<file path="config.mk">
export PLATFORM = ihp-sg13g2
export DESIGN_NAME = serializer
export DESIGN_NICKNAME = d
export VERILOG_FILES = /design/src/rtl/serializer.sv
export SDC_FILE = /design/constraint.sdc
export NUM_CORES = 1
export LEC_CHECK = 0
export ABC_AREA = 1
export BUFFER_PORTS_ARGS = -buffer_cell sg13g2_buf_2
export CORE_AREA = 35 35 98 101
export DETAILED_ROUTE_END_ITERATION = 10
export DIE_AREA = 0 0 133 136
export PLACE_DENSITY_LB_ADDON = 0.15
export SLEW_MARGIN = 25
export SYNTH_ARGS = -nofsm -noshare
export SYNTH_HDL_FRONTEND = slang
export SYNTH_SLANG_ARGS = --single-unit
</file>
<file path="constraint.sdc">
create_clock -name clk -period 0.9 [get_ports clk]
set_input_delay 0.18 -clock clk [delete_from_list [all_inputs] [get_ports clk]]
set_output_delay 0.18 -clock clk [all_outputs]
set_load 0.005 [all_outputs]
</file>
<file path="src/rtl/serializer.sv">
// Parallel-in, serial-out shifter with busy/done status.
// A load restarts the word from scratch, even when a word is still shifting out.
module serializer #(
  parameter int WIDTH     = 8,
  parameter bit MSB_FIRST = 1'b1
) (
  input  logic             clk,
  input  logic             rst,
  input  logic [WIDTH-1:0] par_data,
  input  logic             load,
  output logic             ser_o,
  output logic             busy,
  output logic             done
);

  localparam int CW = $clog2(WIDTH + 1);

  logic [WIDTH-1:0] sreg;
  logic [CW-1:0]    cnt;
  logic [WIDTH-1:0] sreg_shift;

  // The bit currently on the line always sits at the exit end of sreg.
  generate
    if (MSB_FIRST) begin : g_msb
      assign sreg_shift = {sreg[WIDTH-2:0], 1'b0};
      assign ser_o      = busy & sreg[WIDTH-1];
    end else begin : g_lsb
      assign sreg_shift = {1'b0, sreg[WIDTH-1:1]};
      assign ser_o      = busy & sreg[0];
    end
  endgenerate

  assign busy = (cnt != '0);

  always_ff @(posedge clk or negedge rst) begin
    if (!rst) begin
      sreg <= '0;
      cnt  <= '0;
      done <= 1'b0;
    end else if (load) begin
      sreg <= par_data;
      cnt  <= CW'(WIDTH);
      done <= 1'b0;
    end else if (busy) begin
      sreg <= sreg_shift;
      cnt  <= cnt - CW'(1);
      done <= (cnt == CW'(1));
    end else begin
      done <= 1'b0;
    end
  end

endmodule

</file>
Word-level counts from Yosys, hierarchy flattened
Cells that the tools add are included.
{"block": "classes", "addsub": 1, "n_eq_ne": 1, "muxes": 6, "n_bitwise": 1, "reduce_logical": 2}
{"operator": "two-way mux 8 bit", "count": 2}
{"operator": "two-way mux 4 bit", "count": 2}
{"operator": "== test 4 x 1 -> 1 bit, second input constant", "count": 1}
{"operator": "nonzero test 4 bit", "count": 1}
{"operator": "subtractor 4 x 1 -> 4 bit, second input constant", "count": 1}
{"operator": "two-way mux 1 bit", "count": 2}
{"operator": "nonzero test 2 bit", "count": 1}
{"operator": "AND 1 bit", "count": 1}
{"block": "word_totals", "regBits": 13, "in_bits": 11, "output_inout_bits": 3, "wordCells": 14}

Longest topological paths before layout
Gate-level depths: netlist (run 1).
{"block": "depth", "word_depth": 3, "ltp_mapped": 5, "depth_no_buf": 4}

Worst setup path before layout (run 1)
Ideal clock, no wire load.
{"block": "synth_timing", "path_type": "input -> register", "start": "in load", "end": "reg sreg[1]", "setup_ns": 0.121, "arrival_time_ns": 0.701, "required_ns": 0.779, "slack_ns": 0.078, "cell_stages": 5, "n_path_buf": 1, "path_cell_list": "buf_8 -> nor2_2 -> nand3_1 -> nand2_1 -> nand2_1"}
{"block": "synth_between", "elab_chain_len": 1, "word_cells_on_any_way": 2, "cone_classes": "mux: 1; reduce/logical: 1"}
{"element": "from (decl)", "line_no": "10", "source": "input logic load,"}
{"element": "two-way mux 8 bit / nonzero test 2 bit (equally long branches)"}
{"element": "to (signal assigned)", "line_no": "41", "source": "sreg <= par_data;"}
{"element": "to (signal assigned)", "line_no": "45", "source": "sreg <= sreg_shift;"}
{"element": "to (decl)", "line_no": "18", "source": "logic [WIDTH-1:0] sreg;"}
Parallel ways exist; a longest one is shown, timed or not.
A chain may end at the register's enable or synchronous reset.

Worst setup path in the final report (run 1)
{"block": "layout_timing", "start": "reg cnt[1]", "end": "out ser_o"}
{"block": "layout_between", "elab_chain_len": 2}
{"element": "from (decl)", "line_no": "19", "source": "logic [CW-1:0] cnt;"}
{"element": "from (signal assigned)", "line_no": "42", "source": "cnt <= CW'(WIDTH);"}
{"element": "from (signal assigned)", "line_no": "46", "source": "cnt <= cnt - CW'(1);"}
{"element": "nonzero test 4 bit", "line_no": "33", "source": "assign busy = (cnt != '0);"}
{"element": "AND 1 bit", "line_no": "26", "source": "assign ser_o = busy & sreg[WIDTH-1];"}
{"element": "to (decl)", "line_no": "11", "source": "output logic ser_o,"}
No other way between the ends.

==> metrics, run 1 <==
mux cell area share after synthesis=0%; gr usage total=1.84%; global-route wire length before repair=3.59 mm; Reg power frac=61.4%; #FFs+latches synth=13; DR iter-0 viols=33; simple-gate area share of the yosys netlist=29.8%; CP Max Fanout=3; Metal2 WL=1.17 mm; Starting Density=30.9%; xor/xnor share of the synthesized area=2.47%; total CTS buffers=3; crit path kind=flop to output pin; TritonCTS clock tree=built; Routed Antenna Nets=0; port bufs=13; die boundary width=133 um; Root Driver=buf_2; die area=18100 um^2; # rows=16; WP data arrival=0.73 ns; crit share post-route=101%; RSZ-0062 raised after global routing=yes; Yosys cell types=16; gr ovfl total=0; PwrDens=1200 nW/um^2; share of layout cells above drive strength 1=24.3%; antenna violations before repair=0; fmax=1.10 GHz; io pins=14; final hold violation count=0; GPL Wtd Cong=0.473; via count=546; Core Region=3800 um^2; Metal3 WL=1.13 mm; post-layout min period=0.909 ns; post-synthesis compound-gate area fraction=6.18%; Syn-to-layout area delta=21.2%; Final nets=119; run status=finished with violations; # DRC=0; slew margin rel.=93.7%; Sw Ratio=24.8%; first-pass iteration count of the detailed router=4; dpl hpwl=1.74 mm; Final setup viols=2; post-synth top area cell=dfrbpq_1; skew final=0.00236 ns; Internal=1.29 mW; Slew Viols, Final=0; top cells by area, synth=dfrbpq_1 (54%), nand2_1 (15%), nand3_1 (7.7%); CP Launch Type=flop; Tap Count=0; Synth top area share=54.3%; antenna cell count=0; Synth Net Count=89; Min Hold Slack=0.164 ns; Yosys warning count=1; synthesized cell area=1170 um^2; Clk pwr share=11.1%; Comb pwr share=27.5%; worst skew pair latency=0.17 ns; max-cap viol count=0; vias in the first global route=562; vias per cell=5.10; critical path data required time=0.72 ns; critical path endpoint category=output pin; pins over their fanout limit=0; Routed WL per cell=21.6 um; clk sink count=13; failing checks=negative setup slack; largest net degree at the start of global routing=9; worst min path class=input pin to flop; cells after synthesis=78; Setup Total Neg Slack=-0.0147 ns; CTS Buffer Depth=2; Die H=136 um; H-tree levels=1; Psw=0.424 mW; VDD IR max=0.0135 V; wire length after detailed routing=2.31 mm; Mapped Avg Cell Area=15.1 um^2; Metal4 WL=5 um; clock slew at reported path FFs=0.07 ns; Final WS setup=-0.00932 ns; post-synthesis sequential area ratio=54.3%; largest family of logic cells by synthesized area=simple AND/OR/NAND/NOR gates; Worst-Margin Slew=0.157 ns; Leakage Power=153 nW
[sequential cells by signal, summed over array words and instances (netlist names)]
signal / flops
cnt: 4
done: 1
sreg: 8
[placed cells by master, fill, tap and decap left out]
| cell type | count |
|---|---|
| buf_4 | 2 |
| nand2b_1 | 1 |
| nor2_2 | 2 |
| o21ai_1 | 7 |
| inv_1 | 11 |
| dfrbpq_1 | 10 |
| nor2_1 | 3 |
| dfrbpq_2 | 3 |
| nor4_1 | 1 |
| nand3_1 | 10 |
| buf_2 | 18 |
| nand2_1 | 24 |
| buf_1 | 10 |
| and2_1 | 1 |
| a21oi_1 | 1 |
| xor2_1 | 1 |
| nor3_2 | 1 |
| xnor2_1 | 1 |
[kinds of logic (layout without fill, tap and decap cells)]
group / after synthesis / after routing
simple gates: 43 / 43
flops: 13 / 13
buf+inv: 12 / 41
xor+xnor: 2 / 2
compound gates: 8 / 8
[per-stage QoR]
stage                     setup slack (ns)  cell area [um^2]  power, mW  util (%)  instances
after global routing                -0.106              1420       1.81      37.4        107
after CTS                          -0.0354              1420       1.72      37.2        107
after floorplan                     0.0784              1170       1.31         -         78
after global placement              0.0785              1320       1.46      34.8         96
final                             -0.00932              1420       1.71      37.4        107
after detailed placement            0.0473              1320       1.46      34.8         96
[metal layers]
metal | track usage, % | up-vias | share of wire (%)
Metal1 | - | 316 | -
Metal2 | 4.11 | 228 | 51
Metal3 | 3.34 | 2 | 49
Metal4 | 0 | 0 | 0.22
Metal5 | 0 | - | 0
[cells in the mapped netlist (all sizes together)]
library cell  number
xor2               1
nand2             24
nor3               1
buf                2
nor4               1
nand2b             1
inv               10
o21ai              7
dfrbpq            13
and2               1
a21oi              1
nor2               5
nand3             10
xnor2              1
[power groups by stage]
stage          registers (mW)  clock network [mW]  logic [mW]
2_1_floorplan            1.07                   0       0.240
3_3_place_gp             1.08                   0       0.382
3_5_place_dp             1.08                   0       0.381
4_1_cts                  1.05               0.201       0.466
5_1_grt                  1.06               0.217       0.537
6_report                 1.05               0.191       0.470
[final timing paths]
check | startpoint | end | slack [ns] | cells after the start
hold reg to reg | cnt[3] | done | 0.30 | 1
min in group asynchronous | rst | sreg[5] | 0.25 | 1
setup / recovery | cnt[1] | ser_o | -0.009 | 4
setup reg to reg | cnt[1] | sreg[2] | 0.11 | 7
max in group asynchronous | rst | sreg[1] | 0.49 | 2
hold / removal | par_data[0] | sreg[0] | 0.16 | 3
[final cells by class]
cell class | count | area, um^2
Fill cell | 257 | 2380
Inverter | 10 | 54.4
Sequential cell | 13 | 642
Clock buffer | 3 | 27.2
Multi-Input combinational cell | 53 | 455
Timing Repair Buffer | 27 | 238
Clock inverter | 1 | 5.44
[critical path, cell delays in order, from the launching register on]
cell and delay, ns:
dfrbpq_2 0.20, nor2_2 0.06, nand3_1 0.12, and2_1 0.10, buf_2 0.07
[timing repair]
item | CTS | global route
hold buffers | 0 | 0
resized for setup | 4 | 2
endpoints found under the setup margin | 2 | 6
setup buffers | 7 | 0
pin swaps | 3 | 3
cloned | 0 | 0
Note: power is estimated with default switching activity, not from simulation.
==> inputs of run 2 (changes only) <==
Settings changed: RECOVER_POWER set to 50.
==> metrics, run 2 (synthesis gave the netlist of run 1 again) <==
RSZ-0062 raised after global routing=yes; fin util=37.2%; Area after DPL=1320 um^2; Internal=1.29 mW; # DRC=0; dpl hpwl=1.74 mm; gr ovfl total=0; Routed WL per cell=21.5 um; Root Driver=buf_2; reg2reg setup slack=0.11 ns; slew margin rel.=92.0%; vias in the first global route=562; clock slew at reported path FFs=0.07 ns; share of layout cells above drive strength 1=22.4%; worst skew pair latency=0.17 ns; Final WS setup=-0.00922 ns; max reg flops=8; post-layout min period=0.909 ns; Tap Count=0; Final setup viols=2; critical path data required time=0.72 ns; GPL Wtd Cong=0.473; io pins=14; Metal2 WL=1.17 mm; final hold violation count=0; PwrDens=1210 nW/um^2; WP data arrival=0.73 ns; placed insts=96; die boundary width=133 um; crit share post-route=101%; antenna cell count=0; CTS Buffer Depth=2; skew final=0.00242 ns; Non-Filler Instances=107; vias per cell=5.11; antenna violations before repair=0; commonest non-fill, non-tap cell in the layout=nand2_1; max-cap viol count=0; worst reg-to-reg path cell count=7; Min Hold Slack=0.164 ns; VDD IR max=0.0134 V; Finished Cell Area=1410 um^2; Routed Antenna Nets=0; worst setup path end=ser_o; RR Endpoint=sreg[2]; Comb pwr share=27.4%; global-route wire length before repair=3.59 mm; crit path kind=flop to output pin; fmax=1.10 GHz; Core Region=3800 um^2; first-pass iteration count of the detailed router=4; DR iter-0 viols=33; die area=18100 um^2; TritonCTS clock tree=built; pins over their fanout limit=0; Clk pwr share=11.2%; run status=finished with violations; RR Startpoint=cnt[1]; Starting Density=30.9%; largest net degree at the start of global routing=9; FILL cells=257; clk sink count=13; Die H=136 um; Final nets=119; H-tree levels=1; Top Registers=sreg x8, cnt x4, done x1; most frequent cells in the layout=nand2_1 (24), buf_2 (17), buf_1 (12); Metal3 WL=1.13 mm; Sw Ratio=24.8%; # rows=16; failing checks=negative setup slack; Slew Viols, Final=0; Syn-to-layout area delta=20.4%; Leakage Power=153 nW; gr usage total=1.84%; critical path endpoint category=output pin; Reg power frac=61.5%; Worst-Margin Slew=0.199 ns; Setup Total Neg Slack=-0.0145 ns; wire length after detailed routing=2.31 mm; Psw=0.424 mW; total CTS buffers=3; CP startpoint=cnt[1]; via count=547; CP Max Fanout=3; worst min path class=input pin to flop; Metal4 WL=5 um; CP Launch Type=flop; Top reg by flops=sreg; port bufs=13
-- run 2: cell types whose count changed in the layout (fill, tap and decap cells not counted) --
cell,change
buf_1,+2
buf_2,-1
buf_4,-1
-- run 2: power groups by stage --
stage / registers [mW] / clock network [mW] / logic (mW)
CTS: 1.05 / 0.201 / 0.466
global route: 1.06 / 0.217 / 0.535
global placement: 1.08 / 0 / 0.382
finish: 1.05 / 0.191 / 0.468
floorplan: 1.07 / 0 / 0.240
detailed placement: 1.08 / 0 / 0.381
-- run 2: worst max-delay path: stages, from the launching register on --
cell and delay, ns:
dfrbpq_2 0.20, nor2_2 0.06, nand3_1 0.12, and2_1 0.10
buf_2 0.07
-- run 2: routing by layer --
metal	global-route usage (%)	share of wire, %
Metal5	0	0
Metal2	4.11	51
Metal3	3.34	49
Metal4	0	0.22
-- run 2: what timing repair did --
action                     CTS  global route
setup endpoints to repair    2             6
hold buffers                 0             0
gates resized for setup      4             2
pin swaps                    3             3
gates cloned                 0             0
setup buffers                7             0
-- run 2: stage by stage --
step | power, mW | setup WS (ns)
after floorplan | 1.31 | 0.0784
after global placement | 1.46 | 0.0785
after detailed placement | 1.46 | 0.0473
after CTS | 1.72 | -0.0354
after global routing | 1.81 | -0.106
final | 1.71 | -0.00922
-- run 2: worst min path at each step --
stage	from	to	depth (start not counted)
finish	par_data[0]	sreg[0]	3
global route	par_data[0]	sreg[0]	3
CTS	par_data[0]	sreg[0]	3
detailed placement	cnt[3]	done	1
global placement	cnt[3]	done	1
floorplan	cnt[3]	done	1
-- run 2: final cells by class --
type                            count  area (um^2)  share of cell area [%]
Sequential cell                    13          642                    45.4
Multi-Input combinational cell     53          455                    32.2
Timing Repair Buffer               27          229                    16.2
Inverter                           10         54.4                    3.85
Clock buffer                        3         27.2                    1.93
Clock inverter                      1         5.44                   0.385
==> inputs of run 3 (changes only) <==
--- a/constraint.sdc
+++ b/constraint.sdc
@@ -3,2 +3,2 @@
 set_output_delay 0.18 -clock clk [all_outputs]
-set_load 0.005 [all_outputs]
+set_load 0.02 [all_outputs]
==> metrics, run 3 (synthesis gave the netlist of run 1 again) <==
Setup Total Neg Slack=-0.147 ns; critical path data required time=0.72 ns; clk sink count=13; crit path kind=flop to output pin; critical path endpoint category=output pin; crit share post-route=108%; Slew Viols, Final=0; first-pass iteration count of the detailed router=3; WP data arrival=0.80 ns; Final setup viols=2; Highest Signal Layer=Metal3; commonest non-fill, non-tap cell in the layout=nand2_1; share of layout cells above drive strength 1=21.9%; antenna cell count=0; CP max-delay cell=dfrbpq_2; Final nets=117; GPL Wtd Cong=0.471; worst reg-to-reg path cell count=5; io pins=14; PwrDens=1260 nW/um^2; port bufs=13; Hold Crit Depth=3; Metal4 WL=0 um; area occupied by multi-input gates=455 um^2; Routed WL per cell=22.9 um; CTS Buffer Depth=2; worst min path class=input pin to flop; PnR Total Power=1.79 mW; cell family with most CP delay=flip-flops; Root Driver=buf_2; Starting Density=30.9%; Top reg by flops=sreg; flip-flop and latch area=642 um^2; slowest stage delay, CP=0.21 ns; FILL cells=258; wire length after detailed routing=2.40 mm; CP Launch Type=flop; CP Max Fanout=3; RR Endpoint=sreg[3]; H-tree levels=1; Tap Count=0; TritonCTS clock tree=built; post-layout min period=0.975 ns; clock slew at reported path FFs=0.08 ns; failing checks=negative setup slack; gr ovfl total=0; DR iter-0 viols=17; CP Buf/Inv Count=2; VDD IR max=0.00992 V; Metal2 WL=1.23 mm; vias in the first global route=579; Die H=136 um; gr usage total=1.90%; Final WS setup=-0.0754 ns; fmax=1.03 GHz; Top Registers=sreg x8, cnt x4, done x1; Routed Antenna Nets=0; # rows=16; Syn-to-layout area delta=21.5%; RSZ-0062 raised after global routing=yes; antenna violations before repair=0; Metal3 WL=1.17 mm; via count=554; dpl hpwl=1.77 mm; worst skew pair latency=0.18 ns; # DRC=0; die area=18100 um^2; RR Startpoint=cnt[0]; max reg flops=8; final hold violation count=0; skew final=0.00460 ns; slew margin rel.=89.7%; largest net degree at the start of global routing=9; Hold EP=sreg[0]; max-cap viol count=0; min-delay src=par_data[0]; Core Region=3800 um^2; pins over their fanout limit=0; total CTS buffers=3; die boundary width=133 um; Worst-Margin Slew=0.258 ns; most frequent cells in the layout=nand2_1 (24), buf_2 (14), inv_1 (11), buf_1 (11); vias per cell=5.28; Leakage Power=153 nW; reg2reg setup slack=0.08 ns; chain of cells forming the critical path=nor2_2 > nand3_1 > buf_1 > buf_8; global-route wire length before repair=3.69 mm; run status=finished with violations
[run 3: cell count changes in the layout (fill, tap and decap cells not counted)]
cell   delta
buf_8     +2
buf_2     -3
buf_1     -1
[run 3: metal layers]
layer | up-vias | global-route usage [%]
Metal4 | 0 | 0
Metal5 | - | 0
Metal3 | 0 | 3.36
Metal1 | 313 | -
Metal2 | 241 | 4.34
[run 3: layout make-up]
class                   count  area share [%]
clock inverters             1           0.382
inverters                  10            3.82
repair buffers             25            16.9
multi-input cells          53            31.9
clock buffers               3            1.91
flip-flops and latches     13            45.0
[run 3: power breakdown]
| part | internal, mW | total, mW | switching, mW |
|---|---|---|---|
| clock network | 0.0707 | 0.196 | 0.125 |
| logic | 0.255 | 0.540 | 0.285 |
| registers | 0.998 | 1.06 | 0.0592 |
[run 3: how the worst max path moves through the flow]
stage	startpoint	endpoint	slack [ns]	depth (start not counted)
2_1_floorplan	cnt[0]	ser_o	0.007	3
3_3_place_gp	load	sreg[3]	0.09	5
4_1_cts	cnt[1]	ser_o	-0.08	4
5_1_grt	cnt[0]	ser_o	-0.15	4
6_report	cnt[0]	busy	-0.08	4
3_5_place_dp	cnt[0]	sreg[2]	0.04	6
[run 3: metrics by stage]
stage          instances  worst slack [ns]  hold WS [ns]  util, %  cell area (um^2)
2_1_floorplan         78           0.00730         0.262        -              1170
3_3_place_gp          96            0.0915         0.286     34.9              1330
3_5_place_dp          96            0.0425         0.286     34.9              1330
4_1_cts              104           -0.0814         0.146     37.2              1410
5_1_grt              105            -0.148         0.151     37.5              1430
6_report             105           -0.0754         0.158     37.5              1430
[run 3: what timing repair did]
action                                  CTS  global route
pin swaps                                 3             2
setup buffers                             4             1
hold buffers                              0             0
endpoints found under the setup margin    2             2
gates resized for setup                   5             1
[run 3: worst register-to-register path, stage by stage, from the launching register on]
cell and delay [ns]:
dfrbpq_2 0.21, buf_1 0.11, nor3_2 0.13, buf_4 0.15, nand3_1 0.07, nand2_1 0.05
